===== config.mk =====
export PLATFORM = ihp-sg13g2
export DESIGN_NAME = present_drop_scheduler
export DESIGN_NICKNAME = d
export VERILOG_FILES = /design/src/rtl/present_drop_scheduler.sv
export SDC_FILE = /design/constraint.sdc
export NUM_CORES = 1
export LEC_CHECK = 0
export ABC_AREA = 0
export BUFFER_PORTS_ARGS = -buffer_cell sg13g2_buf_2
export CORE_AREA = 22 22 85 88
export DETAILED_ROUTE_END_ITERATION = 10
export DIE_AREA = 0 0 107 110
export PLACE_DENSITY = 0.56
export SYNTH_ARGS = -nofsm -noshare
export SYNTH_HDL_FRONTEND = slang
export SYNTH_SLANG_ARGS = --single-unit

===== constraint.sdc =====
create_clock -name clk -period 0.9 [get_ports clk]
set_input_delay 0.18 -clock clk [delete_from_list [all_inputs] [get_ports clk]]
set_output_delay 0.18 -clock clk [all_outputs]
set_load 0.005 [all_outputs]

===== src/rtl/present_drop_scheduler.sv =====
// Present drop scheduler: LFSR-randomised gap between drops counted in secClk
// ticks, with a ballPopped bonus drop and back-pressure from the slot flags.
module present_drop_scheduler #(
    parameter int unsigned MIN_GAP    = 3,
    parameter logic [2:0]  BONUS_MASK = 3'b000,
    parameter logic [7:0]  LFSR_SEED  = 8'hA5
) (
    input  logic       clk,
    input  logic       resetN,
    input  logic       enable,
    input  logic       secClk,
    input  logic       ballPopped,
    input  logic [2:0] slotsBusy,
    output logic       dropPresent,
    output logic [1:0] nxt_present,
    output logic [3:0] gapCnt,
    output logic       armed
);

    typedef enum logic [1:0] {IDLE, COUNT, ARMED, DROP} state_t;

    state_t     state, state_nxt;
    logic [7:0] lfsr, lfsr_nxt;
    logic [3:0] gap_load, gap_nxt;
    logic [1:0] type_nxt;
    logic       drop_nxt, armed_nxt, bonus;

    assign gap_load = 4'(MIN_GAP) + {2'b00, lfsr[1:0]};
    assign bonus    = ballPopped && (lfsr[7:5] == BONUS_MASK);

    // Taps x^8+x^6+x^5+x^4+1 on bits 7,5,4,3; all-zero lock-up reloads the seed
    always_comb begin
        lfsr_nxt = {lfsr[6:0], lfsr[7] ^ lfsr[5] ^ lfsr[4] ^ lfsr[3]};
        if (lfsr == '0)
            lfsr_nxt = LFSR_SEED;
    end

    always_comb begin
        state_nxt = state;
        gap_nxt   = gapCnt;
        type_nxt  = nxt_present;
        drop_nxt  = 1'b0;
        armed_nxt = 1'b0;
        if (!enable) begin
            state_nxt = IDLE;
            gap_nxt   = '0;
        end else begin
            unique case (state)
                IDLE: begin
                    state_nxt = COUNT;
                    gap_nxt   = gap_load;
                end
                COUNT: begin
                    if (bonus || (secClk && gapCnt <= 4'd1)) begin
                        state_nxt = ARMED;
                        gap_nxt   = '0;
                        armed_nxt = 1'b1;
                    end else if (secClk) begin
                        gap_nxt = gapCnt - 4'd1;
                    end
                end
                ARMED: begin
                    if (slotsBusy != 3'b111) begin
                        state_nxt = DROP;
                        drop_nxt  = 1'b1;
                        type_nxt  = lfsr[3:2];
                    end else begin
                        armed_nxt = 1'b1;
                    end
                end
                DROP: begin
                    state_nxt = COUNT;
                    gap_nxt   = gap_load;
                end
                default: state_nxt = IDLE;
            endcase
        end
    end

    always_ff @(posedge clk or negedge resetN) begin
        if (!resetN) begin
            state       <= IDLE;
            lfsr        <= LFSR_SEED;
            gapCnt      <= '0;
            dropPresent <= 1'b0;
            nxt_present <= '0;
            armed       <= 1'b0;
        end else begin
            state       <= state_nxt;
            lfsr        <= lfsr_nxt;
            gapCnt      <= gap_nxt;
            dropPresent <= drop_nxt;
            nxt_present <= type_nxt;
            armed       <= armed_nxt;
        end
    end

endmodule


# Word-level counts from Yosys, hierarchy flattened
# Index checks and enable logic that the tools add are counted.
totals:
  regBits: 18
  latchBits: 0
  ram_bits: 0
  romBits: 0
  input_bits: 8
  output_inout_bits: 8
  elab_cells: 46
  memories: 0
op_classes:
  add_sub_neg: 2
  mul: 0
  div: 0
  order_cmp: 1
  eq_ne: 8
  n_shift: 0
  mux: 16
  bitwise: 3
  reduce_logical: 10
op_table:
  columns: ["operator", "count"]
  rows:
  - ["two-way mux 4 bit", 3]
  - ["inequality test 3 bit (second input constant)", 3]
  - ["zero test 8 bit", 1]
  - ["two-way mux 8 bit", 1]
  - ["one-hot mux 4 bit (2 select lines)", 1]
  - ["two-way mux 1 bit", 6]
  - ["two-way mux 2 bit", 3]
  - ["one-hot mux 2 bit (3 select lines)", 1]
  - ["== test 2 bit (second input constant)", 2]
  - ["less-or-equal comparator 4 x 1 -> 1 bit (second input constant)", 1]
  - ["inequality test 4 bit (second input constant)", 1]
  - ["AND reduction 2 bit", 2]
  - ["subtractor 4 x 1 -> 4 bit (second input constant)", 1]
  - ["adder 2 x 2 -> 3 bit (first input constant)", 1]
  - ["zero test 3 bit", 1]
  - ["inequality test 3 x 2 -> 1 bit (second input constant)", 1]
  - ["AND reduction 3 bit", 1]
  - ["bitwise XOR 1 bit", 3]
  - ["== test 2 x 1 -> 1 bit (second input constant)", 1]
  - ["logical AND 1 bit", 2]
  - ["zero test 2 bit", 1]
  - ["one-hot mux 1 bit (2 select lines)", 1]
  - ["OR reduction 2 bit", 1]
  - ["logical OR 1 bit", 1]

# Longest topological paths before layout
# Gate-level depths: netlist of run 1.
logic_depth:
  depth_word: 6
  ltp_mapped: 5
  depth_no_buf: 5

# Worst setup path before layout of run 1
# Ideal clock, no wire load.
synth_timing:
  path_kind: "reg-to-reg"
  startpoint: "register gapCnt[1]"
  endpoint: "register gapCnt[1]"
  setup_time_ns: 0.124
  arrival_ns: 0.765
  t_required_ns: 0.776
  setup_slack_ns: 0.010
  stages_incl_launch_ff: 6
  n_path_buf: 0
  period_less_slack_ns: 0.890
  path_cell_list: "dfrbpq_1 > nor2_1 > a221oi_1 > a21o_1 > a22oi_1 > a21oi_1"
synth_via:
  elab_chain_cells: 6
  elab_cells_between_ends: 10
  classes_between: "add/sub: 1; order compare: 1; eq/ne: 1; mux: 4; reduce/logical: 3"
synth_lines:
  columns: ["element", "line_no", "rtl"]
  rows:
  - ["start, declared", "16", "output logic [3:0] gapCnt,"]
  - ["start signal, assigned", "91", "gapCnt <= gap_nxt;"]
  - ["less-or-equal comparator 4 x 1 -> 1 bit", "54", "if (bonus || (secClk && gapCnt <= 4'd1)) begin"]
  - ["logical AND 1 bit", "54", null]
  - ["logical OR 1 bit", "54", null]
  - ["two-way mux 4 bit", "54", null]
  - ["one-hot mux 4 bit (2 select lines)", "48", "unique case (state)"]
  - ["two-way mux 4 bit", "44", "if (!enable) begin"]
# Parallel ways exist; a longest one is shown, timed or not. The select of a mux whose other input is x is not followed.
# A chain may end at the register's enable or synchronous reset.

# Worst setup path in the final report of run 1
layout_timing:
  startpoint: "register lfsr[5]"
  endpoint: "register gapCnt[1]"
layout_via:
  elab_chain_cells: 6
  elab_cells_between_ends: 8
  classes_between: "eq/ne: 1; mux: 3; reduce/logical: 4"
layout_lines:
  columns: ["element", "line_no", "rtl"]
  rows:
  - ["start, declared", "23", "logic [7:0] lfsr, lfsr_nxt;"]
  - ["start signal, assigned", "90", "lfsr <= lfsr_nxt;"]
  - ["zero test 3 bit *", "29", "assign bonus = ballPopped && (lfsr[7:5] == BONUS_MASK);"]
  - ["logical AND 1 bit *", "29", null]
  - ["logical OR 1 bit *", "54", null]
  - ["two-way mux 4 bit", "54", null]
  - ["one-hot mux 4 bit (2 select lines)", "48", null]
  - ["two-way mux 4 bit", "44", null]
# Every way passes the cells marked *; elsewhere a longest branch is shown, timed or not.

==> summary.txt, run 1 <==
number of vias per cell - 5.30
VDD IR-drop max - 5.82 mV
Setup Viol. Count Final - 4
Clk network pwr share - 0.143
layout net count - 131
Final min period - 0.947 ns
leakage power - 140 nW
largest net degree at the start of global routing - 9
drt pass-1 iters - 2
critical path data required time - 0.97 ns
fin cells - 123
routed len/inst - 21.6 um
final max-slew violation count - 0
Max Cap Viol - 0
initial DRC count - 21
Remaining DRCs - 0
Post-DRT Antenna Nets - 0
CTS HTree Levels - 2
post-synthesis register bit count - 18
Die Y-Extent - 110 um
Worst-Skew Late Latency - 0.19 ns
initial antenna violation count - 0
worst reg2reg path startpoint - lfsr[5]$_DFF_PN1_
fmax - 1060 MHz
Area contributors post-synth - dfrbpq_1 61%, nor2b_1 5.1%, a21oi_1 3.8%, nand3_1 3.2%, nor2_1 3.0%
CP endpoint kind - flop
placer congestion estimate - 0.467
fill count - 264
die area - 0.0118 mm^2
Min-Delay Path Class - input pin to asynchronous set/reset pin
register area - 884 um^2
crit path kind - flop to flop
violated checks - setup timing
dpl ws - -0.117 ns
total CTS buffers - 5
Post-Syn Instances - 76
synth unique cells - 18
# IOs - 16
Max FO, Critical Path - 4
setup ws final - -0.0468 ns
YS warnings - 1
FF-to-FF setup slack - -0.05 ns
Cells after DPL - 113
row cnt - 17
Area growth syn-to-layout - 30.0%
grt total ovfl - 0
final period utilization - 1.05
most common library cells after synthesis - 18 x dfrbpq_1, 8 x nor2b_1, 6 x a21oi_1, 6 x nor2_1
core area - 0.00404 mm^2
Synth area leader - dfrbpq_1
# Taps - 0
internal power - 1.61 mW
outcome - complete, but fails checks
CTS hold repair buffers - 0
CTS tree - done
first-pass GRT wire length - 4.14 mm
Die Width - 107 um
top-count cell post-synth - dfrbpq_1
clk sinks - 18
Max clock buf depth - 2
diode count - 0
root buffer cell - buf_2
RSZ-0062 raised after global routing - true
vias in the first global route - 696
DR vias - 652
Mean Syn Cell Area - 18.9 um^2
multi-input combinational cell area - 559 um^2
Slowest Stage Delay on Critical Path - 0.25 ns
Worst R2R Path Depth - 5
Worst-path clk slew - 0.07 ns
Hold Violations, Final - 0
net switching power - 0.470 mW
area fraction of the dominant cell type after synthesis - 0.614
Syn Nets - 84
FF-to-FF End - gapCnt[1]$_DFFE_PN0P_
Net Sw Frac - 0.226
post-synthesis sequential area ratio - 0.614
power share of the sequential group - 0.618
power per cell area - 1110 mW/mm^2
crit path cell chain - and2_2 > a221oi_1 > a21o_1 > a22oi_1 > a21oi_1
all-layer global routing usage - 0.0331
initial cell density of the core - 0.355
slew margin rel. - 0.898
critical path arrival - 1.02 ns
Post-synth top flop - dfrbpq_1
hpwl dp - 2.01 mm
Slew @ Worst Pin - 0.255 ns
share of layout cells above drive strength 1 - 0.268
combinational share of power - 0.240
final WL - 2.66 mm
total power - 2.08 mW
max-fanout violation count - 0
Layout Skew - 0.0134 ns
CP max-delay cell - a221oi_1
critical path launch point type - flop
count of input and output buffers - 15
Post-Synthesis Cell Area - 0.00144 mm^2
==> through the flow <==
stage | util | hold slack, ns | cell area [um^2] | setup TNS, ns
2_1_floorplan | - | 0.220 | 1440 | 0
3_3_place_gp | 0.430 | 0.236 | 1740 | -0.362
3_5_place_dp | 0.430 | 0.245 | 1740 | -0.361
4_1_cts | 0.454 | 0.175 | 1830 | -0.0851
5_1_grt | 0.462 | 0.162 | 1870 | -0.423
6_report | 0.462 | 0.177 | 1870 | -0.147
==> critical path: cells and delay by family, from the launching register on <==
family / cells / cell delay, ns
AO/OA/AOI/OAI: 4 / 0.55
flip-flops: 1 / 0.19
AND/OR/NAND/NOR: 1 / 0.10
==> cells in the final DEF (no fill, tap or decap), types with 3 or more instances in the layout <==
| cell | count |
|---|---|
| nor2b_1 | 5 |
| buf_1 | 21 |
| nand3_1 | 5 |
| nand2b_1 | 3 |
| a22oi_1 | 3 |
| dfrbpq_1 | 17 |
| nor2b_2 | 3 |
| a21oi_1 | 5 |
| and2_2 | 3 |
| buf_2 | 23 |
| inv_1 | 7 |
| nand2_1 | 3 |
| nor2_1 | 6 |
| o21ai_1 | 3 |
==> metal layers <==
metal	GRT usage	wire length, um	vias up
Metal5	0	0	-
Metal4	0	7	0
Metal3	0.0519	1120	4
Metal2	0.0837	1530	278
Metal1	-	-	370
==> worst max-delay path by stage <==
stage | start | to | slack [ns] | cells after the start
after CTS | lfsr[5]$_DFF_PN1_ | gapCnt[1]$_DFFE_PN0P_ | -0.04 | 5
after global placement | ballPopped | gapCnt[1]$_DFFE_PN0P_ | -0.11 | 6
after floorplan | gapCnt[1]$_DFFE_PN0P_ | gapCnt[1]$_DFFE_PN0P_ | 0.01 | 5
final | lfsr[5]$_DFF_PN1_ | gapCnt[1]$_DFFE_PN0P_ | -0.05 | 5
after global routing | lfsr[5]$_DFF_PN1_ | gapCnt[1]$_DFFE_PN0P_ | -0.11 | 5
after detailed placement | ballPopped | gapCnt[1]$_DFFE_PN0P_ | -0.12 | 6
==> cell families after synthesis <==
| group | count (synthesis) | synth area share |
|---|---|---|
| buffers and inverters | 5 | 0.0190 |
| AO/OA/AOI/OAI | 16 | 0.118 |
| multiplexers | 1 | 0.0126 |
| flip-flops | 18 | 0.614 |
| AND/OR/NAND/NOR | 32 | 0.196 |
| XOR/XNOR | 4 | 0.0405 |
==> power by group through the flow <==
stage	sequential [mW]	combinational (mW)	clock [mW]
detailed placement	1.30	0.438	0
global route	1.29	0.551	0.341
finish	1.28	0.498	0.296
global placement	1.30	0.441	0
CTS	1.28	0.468	0.307
floorplan	1.31	0.198	0
==> layout make-up <==
cell class,instances,share of cell area
sequential,18,0.474
timing repair buffer,40,0.182
clock buffer,5,0.0243
clock inverter,2,0.00584
multi-input combinational,53,0.300
inverter,5,0.0146
==> timing repair <==
| item | CTS | global route |
|---|---|---|
| resized for setup | 4 | 7 |
| setup buffers | 3 | 1 |
| pin swaps | 4 | 1 |
| endpoints found under the setup margin | 5 | 6 |
==> state kept, by name, summed over array words and instances (netlist names) <==
register and count:
state 2, lfsr 8, dropPresent 1, armed 1, nxt_present 2, gapCnt 4
Power figures use the tool's default switching activity.
==> inputs of run 2 (changes only) <==
--- a/config.mk
+++ b/config.mk
@@ -7,10 +7,11 @@
 export LEC_CHECK = 0
 export ABC_AREA = 0
 export BUFFER_PORTS_ARGS = -buffer_cell sg13g2_buf_2
-export CORE_AREA = 22 22 85 88
+export CORE_ASPECT_RATIO = 1.2
+export CORE_MARGIN = 22
+export CORE_UTILIZATION = 30
 export DETAILED_ROUTE_END_ITERATION = 10
-export DIE_AREA = 0 0 107 110
-export PLACE_DENSITY = 0.56
+export PLACE_DENSITY = 0.47
 export SYNTH_ARGS = -nofsm -noshare
 export SYNTH_HDL_FRONTEND = slang
 export SYNTH_SLANG_ARGS = --single-unit
==> run 2 against run 1 <==
Net effect:
- the flow still finishes with violations (setup timing)
- sequential power is essentially flat
- global-route usage grew 0.085 points
- critical path depth is 2 higher
- final area increased by 1.7%
==> summary.txt, run 2 (synthesized netlist as in run 1, its figures left out) <==
clk sinks - 18 (unchanged)
DR vias - 687 (+5.4%)
initial antenna violation count - 0 (unchanged)
DR top layer - Metal4
# IOs - 16 (unchanged)
most common cell after layout, fill and taps aside - buf_1
final WL - 2.85 mm (+7.3%)
Net Sw Frac - 0.217 (-0.00935)
total CTS buffers - 5 (unchanged)
Clk network pwr share - 0.178 (+0.035)
hpwl dp - 2.13 mm (+5.9%)
Worst-path clk slew - 0.04 ns (-0.03 ns)
Reg with most FFs - lfsr
core area - 0.00452 mm^2 (+12%)
combinational share of power - 0.227 (-0.013)
CTS hold repair buffers - 0 (unchanged)
critical path launch point type - flop
dpl ws - -0.131 ns (-0.0131 ns)
first-pass GRT wire length - 4.46 mm (+7.6%)
Worst R2R Path Depth - 7 (+2)
grt total ovfl - 0 (unchanged)
critical path data required time - 0.95 ns (-0.02 ns)
Slew @ Worst Pin - 0.177 ns (-0.0776 ns)
die area - 0.0128 mm^2 (+9.0%)
CTS HTree Levels - 2 (unchanged)
vias in the first global route - 712 (+2.3%)
initial cell density of the core - 0.318 (-0.0374)
Die Y-Extent - 120 um (+8.9%)
routed len/inst - 22.6 um (+4.8%)
number of vias per cell - 5.45 (+2.9%)
net switching power - 0.470 mW (about the same)
root buffer cell - buf_4
multi-input combinational cell area - 553 um^2 (-0.97%)
leakage power - 173 nW (+24%)
CP endpoint kind - flop
placer congestion estimate - 0.464 (-0.54%)
Setup Viol. Count Final - 4 (unchanged)
biggest regs - lfsr: 8 flops, gapCnt: 4 flops
Worst-Skew Late Latency - 0.18 ns (about the same)
drt pass-1 iters - 4 (+2)
Area growth syn-to-layout - 32.1%
register area - 884 um^2 (unchanged)
initial DRC count - 34 (+62%)
CTS tree - done
Remaining DRCs - 0 (unchanged)
commonest non-fill, non-tap cells in the layout - 23 x buf_1, 20 x buf_2, 17 x dfrbpq_1, 7 x inv_1, 6 x nor2_1
Hold Violations, Final - 0 (unchanged)
power per cell area - 1140 mW/mm^2 (+2.5%)
final max-slew violation count - 0 (unchanged)
setup ws final - -0.0944 ns (-0.0475 ns)
worst reg2reg path startpoint - lfsr[5]$_DFF_PN1_
final period utilization - 1.10 (+0.0528)
FF-to-FF End - gapCnt[2]$_DFFE_PN0P_
wl on Metal2 - 1.69 mm (+10%)
slew margin rel. - 0.929 (+0.0309)
fill count - 288 (+9.1%)
Post-DRT Antenna Nets - 0 (unchanged)
RSZ-0062 raised after global routing - true
number of flip-flops in the largest register - 8 (unchanged)
diode count - 0 (unchanged)
Metal4 wire len - 94 um (+1200%)
power share of the sequential group - 0.596 (-0.022)
count of input and output buffers - 15 (unchanged)
largest net degree at the start of global routing - 9 (unchanged)
share of layout cells above drive strength 1 - 0.270 (+0.00155)
Die Width - 107 um (+0.13%)
Min-Delay Path Class - input pin to asynchronous set/reset pin
violated checks - setup timing
crit path kind - flop to flop
# Taps - 0 (unchanged)
VDD IR-drop max - 4.71 mV (-19%)
critical path arrival - 1.04 ns (+0.02 ns)
Final min period - 0.994 ns (+0.0475 ns)
outcome - complete, but fails checks
Max Cap Viol - 0 (unchanged)
Max clock buf depth - 2 (unchanged)
Metal3 wire len - 1.07 mm (-4.1%)
all-layer global routing usage - 0.0339 (+0.000848)
Layout Utilization - 0.420 (-0.0418)
Layout Skew - 0.00282 ns (-0.0106 ns)
row cnt - 19 (+2)
FF-to-FF setup slack - -0.09 ns (-0.05 ns)
layout net count - 134 (+2.3%)
fmax - 1010 MHz (-4.8%)
Max FO, Critical Path - 4 (unchanged)
internal power - 1.69 mW (+5.5%)
max-fanout violation count - 0 (unchanged)
==> run 2: cell count changes in the layout (fill, tap and decap cells not counted), sizes merged <==
cell,change
buf,+3
==> run 2: routing by layer <==
layer / global-route usage / vias to the layer above
Metal3: 0.0488 / 20
Metal4: 0 / 0
Metal1: - / 376
Metal2: 0.0920 / 291
Metal5: 0 / -
==> run 2: power groups by stage <==
stage,Sequential (mW),Combinational [mW],Clock [mW]
final,1.29,0.490,0.385
after global routing,1.30,0.548,0.430
after CTS,1.29,0.459,0.398
after detailed placement,1.30,0.432,0
after global placement,1.30,0.440,0
after floorplan,1.31,0.198,0
==> run 2: critical path: stages (launching register included) <==
cell,delay (ns)
dfrbpq_1,0.18
and2_2,0.10
a221oi_1,0.17
buf_2,0.14
buf_1,0.08
a21oi_2,0.05
nand2b_1,0.09
o21ai_1,0.05
==> run 2: worst max-delay path by stage <==
stage,from,endpoint,cells after the start
6_report,lfsr[5]$_DFF_PN1_,gapCnt[2]$_DFFE_PN0P_,7
5_1_grt,state[1]$_DFFE_PN0P_,gapCnt[2]$_DFFE_PN0P_,7
4_1_cts,lfsr[5]$_DFF_PN1_,gapCnt[1]$_DFFE_PN0P_,6
3_5_place_dp,ballPopped,gapCnt[1]$_DFFE_PN0P_,6
3_3_place_gp,ballPopped,gapCnt[0]$_DFFE_PN0P_,6
2_1_floorplan,gapCnt[1]$_DFFE_PN0P_,gapCnt[1]$_DFFE_PN0P_,5
==> run 2: cell type report <==
class / count / share of cell area
clock buffer: 5 / 0.0383
multi-input combinational: 53 / 0.292
timing repair buffer: 43 / 0.184
sequential: 18 / 0.466
clock inverter: 2 / 0.00574
inverter: 5 / 0.0144
==> run 2: repair_timing <==
item                                    CTS  global route
endpoints found under the hold margin     0             0
resized for setup                         5             5
endpoints found under the setup margin    5             6
setup buffers                             5             2
pin swaps                                 3             3
==> run 2: through the flow <==
stage                     instances  cell area (um^2)  hold slack [ns]  total power [mW]  setup TNS, ns
final                           126              1900            0.203              2.17         -0.199
after global routing            126              1900            0.199              2.28         -0.697
after CTS                       124              1860            0.199              2.15        -0.0111
after detailed placement        112              1730            0.248              1.73         -0.415
after global placement          112              1730            0.254              1.74         -0.501
after floorplan                  76              1440            0.220              1.50              0
==> inputs of run 3 (changes only) <==
--- a/config.mk
+++ b/config.mk
@@ -5,13 +5,14 @@
 export SDC_FILE = /design/constraint.sdc
 export NUM_CORES = 1
 export LEC_CHECK = 0
-export ABC_AREA = 0
+export ABC_AREA = 1
 export BUFFER_PORTS_ARGS = -buffer_cell sg13g2_buf_2
+export CAP_MARGIN = 20
 export CORE_ASPECT_RATIO = 1.2
 export CORE_MARGIN = 22
 export CORE_UTILIZATION = 30
 export DETAILED_ROUTE_END_ITERATION = 10
-export PLACE_DENSITY = 0.47
+export PLACE_DENSITY = 0.46
 export SYNTH_ARGS = -nofsm -noshare
 export SYNTH_HDL_FRONTEND = slang
 export SYNTH_SLANG_ARGS = --single-unit
==> run 3 against run 2 <==
Net effect:
- the flow now finishes without violations
- worst hold slack got worse by 0.019 ns
- total power increased by 7.8%
- first-iteration DRC count fell by 65%
- flip-flop and latch count unchanged
==> summary.txt, run 3 <==
outcome - finished clean
routed len/inst - 19.8 um (-13%)
Setup Viol. Count Final - 0 (-4)
CP top delay family - simple AND/OR/NAND/NOR gates
routing usage on Metal2 - 0.0806 (-0.0114)
root buffer cell - buf_4
biggest regs - lfsr: 8 flops, gapCnt: 4 flops
Max FO, Critical Path - 3 (-1)
first-pass GRT wire length - 4.45 mm (-0.16%)
Remaining DRCs - 0 (unchanged)
crit path cell chain - inv_4 > nand2_2 > nor2_2 > inv_2 > nor3_2 > buf_2 > nand2_2 > nand2_2 > nand2_2 > nand2_2
top-count cell post-synth - nand2_1
XOR/XNOR Fraction of Synth Area - 0.0458 (+0.00536)
share of layout cells above drive strength 1 - 0.319 (+0.0493)
Final min period - 0.899 ns (-0.0950 ns)
leakage power - 194 nW (+12%)
simple-gate portion of the synthesized area - 0.283 (+0.0870)
Hold Violations, Final - 0 (unchanged)
hold slack - 0.184 ns (-0.0188 ns)
Reg with most FFs - lfsr
CP max-delay cell - dfrbpq_2
Mean Syn Cell Area - 15.7 um^2 (-17%)
commonest non-fill, non-tap cells in the layout - 18 x buf_2, 17 x inv_1, 17 x dfrbpq_1, 15 x buf_1, 14 x nand2_2
Synth area leader - dfrbpq_1
placer congestion estimate - 0.473 (+1.9%)
CTS HTree Levels - 2 (unchanged)
Worst setup startpoint - state[1]$_DFFE_PN0P_
Metal3 Use GR - 0.0480 (-0.000848)
critical path data required time - 0.98 ns (+0.03 ns)
crit path kind - flop to flop
most common library cells after synthesis - 24 x nand2_1, 18 x dfrbpq_1, 15 x inv_1
count of input and output buffers - 15 (unchanged)
number of vias per cell - 5.03 (-7.8%)
critical path launch point type - flop
VDD IR-drop max - 7.99 mV (+70%)
Die Y-Extent - 124 um (+3.2%)
CP Buf/Inv Count - 3 (+1)
clk sinks - 18 (unchanged)
fmax - 1110 MHz (+11%)
HP Start - secClk
initial antenna violation count - 0 (unchanged)
Most Frequent Cell on Critical Path - nand2_2
max-fanout violation count - 0 (unchanged)
post-synthesis register bit count - 18 (unchanged)
Area contributors post-synth - dfrbpq_1 56%, nand2_1 11%, inv_1 5.2%, nor2_1 4.6%, xnor2_1 3.7%
total CTS buffers - 5 (unchanged)
CP endpoint kind - flop
most common cell after layout, fill and taps aside - buf_2
number of flip-flops in the largest register - 8 (unchanged)
row cnt - 20 (+1)
post-synthesis sequential area ratio - 0.557 (-0.0578)
# IOs - 16 (unchanged)
slew margin rel. - 0.936 (+0.00706)
largest family of logic cells by synthesized area - simple AND/OR/NAND/NOR gates
Max Cap Viol - 0 (unchanged)
Max clock buf depth - 2 (unchanged)
Post-synth top flop - dfrbpq_1
gr busiest metal - Metal2
Syn Nets - 109 (+30%)
Slew @ Worst Pin - 0.159 ns (-0.0177 ns)
Compound-Gate Fraction of Synth Area - 0.0401 (-0.0774)
Min-Delay Path Class - input pin to flop
RSZ-0062 raised after global routing - true
final period utilization - 0.999 (-0.106)
core area - 0.00501 mm^2 (+11%)
final max-slew violation count - 0 (unchanged)
synth unique cells - 21 (+3)
Layout Skew - 0.00313 ns (+0.000310 ns)
vias in the first global route - 734 (+3.1%)
mux contribution to synthesized area - 0.0115 (-0.00119)
DR vias - 709 (+3.2%)
Post-DRT Antenna Nets - 0 (unchanged)
die area - 0.0136 mm^2 (+6.3%)
layout net count - 149 (+11%)
Slowest Stage Delay on Critical Path - 0.20 ns (+0.02 ns)
setup_tns - 0 ns (+0.199 ns)
Layout Utilization - 0.398 (-0.0220)
final WL - 2.79 mm (-2.1%)
YS warnings - 1 (unchanged)
area fraction of the dominant cell type after synthesis - 0.557 (-0.0578)
largest net degree at the start of global routing - 8 (-1)
Worst-path clk slew - 0.04 ns (about the same)
Metal4 Use GR - 0 (unchanged)
initial DRC count - 12 (-65%)
Die Width - 110 um (+3.0%)
hpwl dp - 2.19 mm (+2.8%)
Area growth syn-to-layout - 25.8%
Post-Synthesis Cell Area - 0.00158 mm^2 (+10%)
all-layer global routing usage - 0.0311 (-0.00278)
worst reg2reg path startpoint - state[1]$_DFFE_PN0P_
Post-Syn Instances - 101 (+33%)
# Taps - 0 (unchanged)
Worst-Skew Late Latency - 0.19 ns (about the same)
critical path arrival - 0.97 ns (-0.07 ns)
initial cell density of the core - 0.316 (-0.00149)
diode count - 0 (unchanged)
power per cell area - 1170 mW/mm^2 (+2.6%)
drt pass-1 iters - 2 (-2)
grt total ovfl - 0 (unchanged)
total power - 2.33 mW (+7.8%)
CTS tree - done
## run 3: metrics by stage
stage	cell area (um^2)	setup WS (ns)	cells
4_1_cts	1900	0.000313	136
2_1_floorplan	1580	0.0664	101
3_3_place_gp	1820	-0.00419	129
6_report	1990	0.000646	141
5_1_grt	1990	-0.0804	141
3_5_place_dp	1820	-0.0194	129
## run 3: tightest hold or removal path: stages
cell	delay [ns]
buf_2	0.07
nand4_1	0.05
nand2_1	0.04
## run 3: area by class of cell
cell class	count	area, um^2
fill	334	3020
clock buffer	5	72.6
timing repair buffer	33	272
inverter	17	99.8
sequential	18	884
clock inverter	2	10.9
multi-input combinational	66	653
## run 3: final timing paths
check	slack, ns	endpoint	depth (start not counted)
worst max-delay path	0.0006	gapCnt[0]$_DFFE_PN0P_	10
worst min-delay path	0.18	gapCnt[3]$_DFFE_PN0P_	3
worst max register to register	0.0006	gapCnt[0]$_DFFE_PN0P_	10
worst min register to register	0.25	lfsr[4]$_DFF_PN0_	0
max in group asynchronous	0.50	state[0]$_DFFE_PN0P_	2
min in group asynchronous	0.21	lfsr[7]$_DFF_PN1_	1
## run 3: power breakdown
group	switching (mW)	total, mW	internal (mW)
registers	0.0662	1.33	1.27
clock network	0.188	0.398	0.211
logic	0.318	0.600	0.283
total	0.572	2.33	1.76
## run 3: routing by layer
layer   share of wire  routed length (um)
Metal2           0.59                1640
Metal3           0.40                1130
Metal4          0.010                  29
Metal5              0                   0
## run 3: cell families (layout without fill, tap and decap cells)
kind of cell    after synthesis  in the layout
simple gates                 53             53
compound gates                7              7
xor+xnor                      5              5
buf+inv                      17             57
flops                        18             18
mux                           1              1
## run 3: what timing repair did
item | in CTS | in global routing
setup buffers | 0 | 5
endpoints found under the setup margin | 0 | 4
resized for setup | 0 | 15
hold buffers | 0 | 0
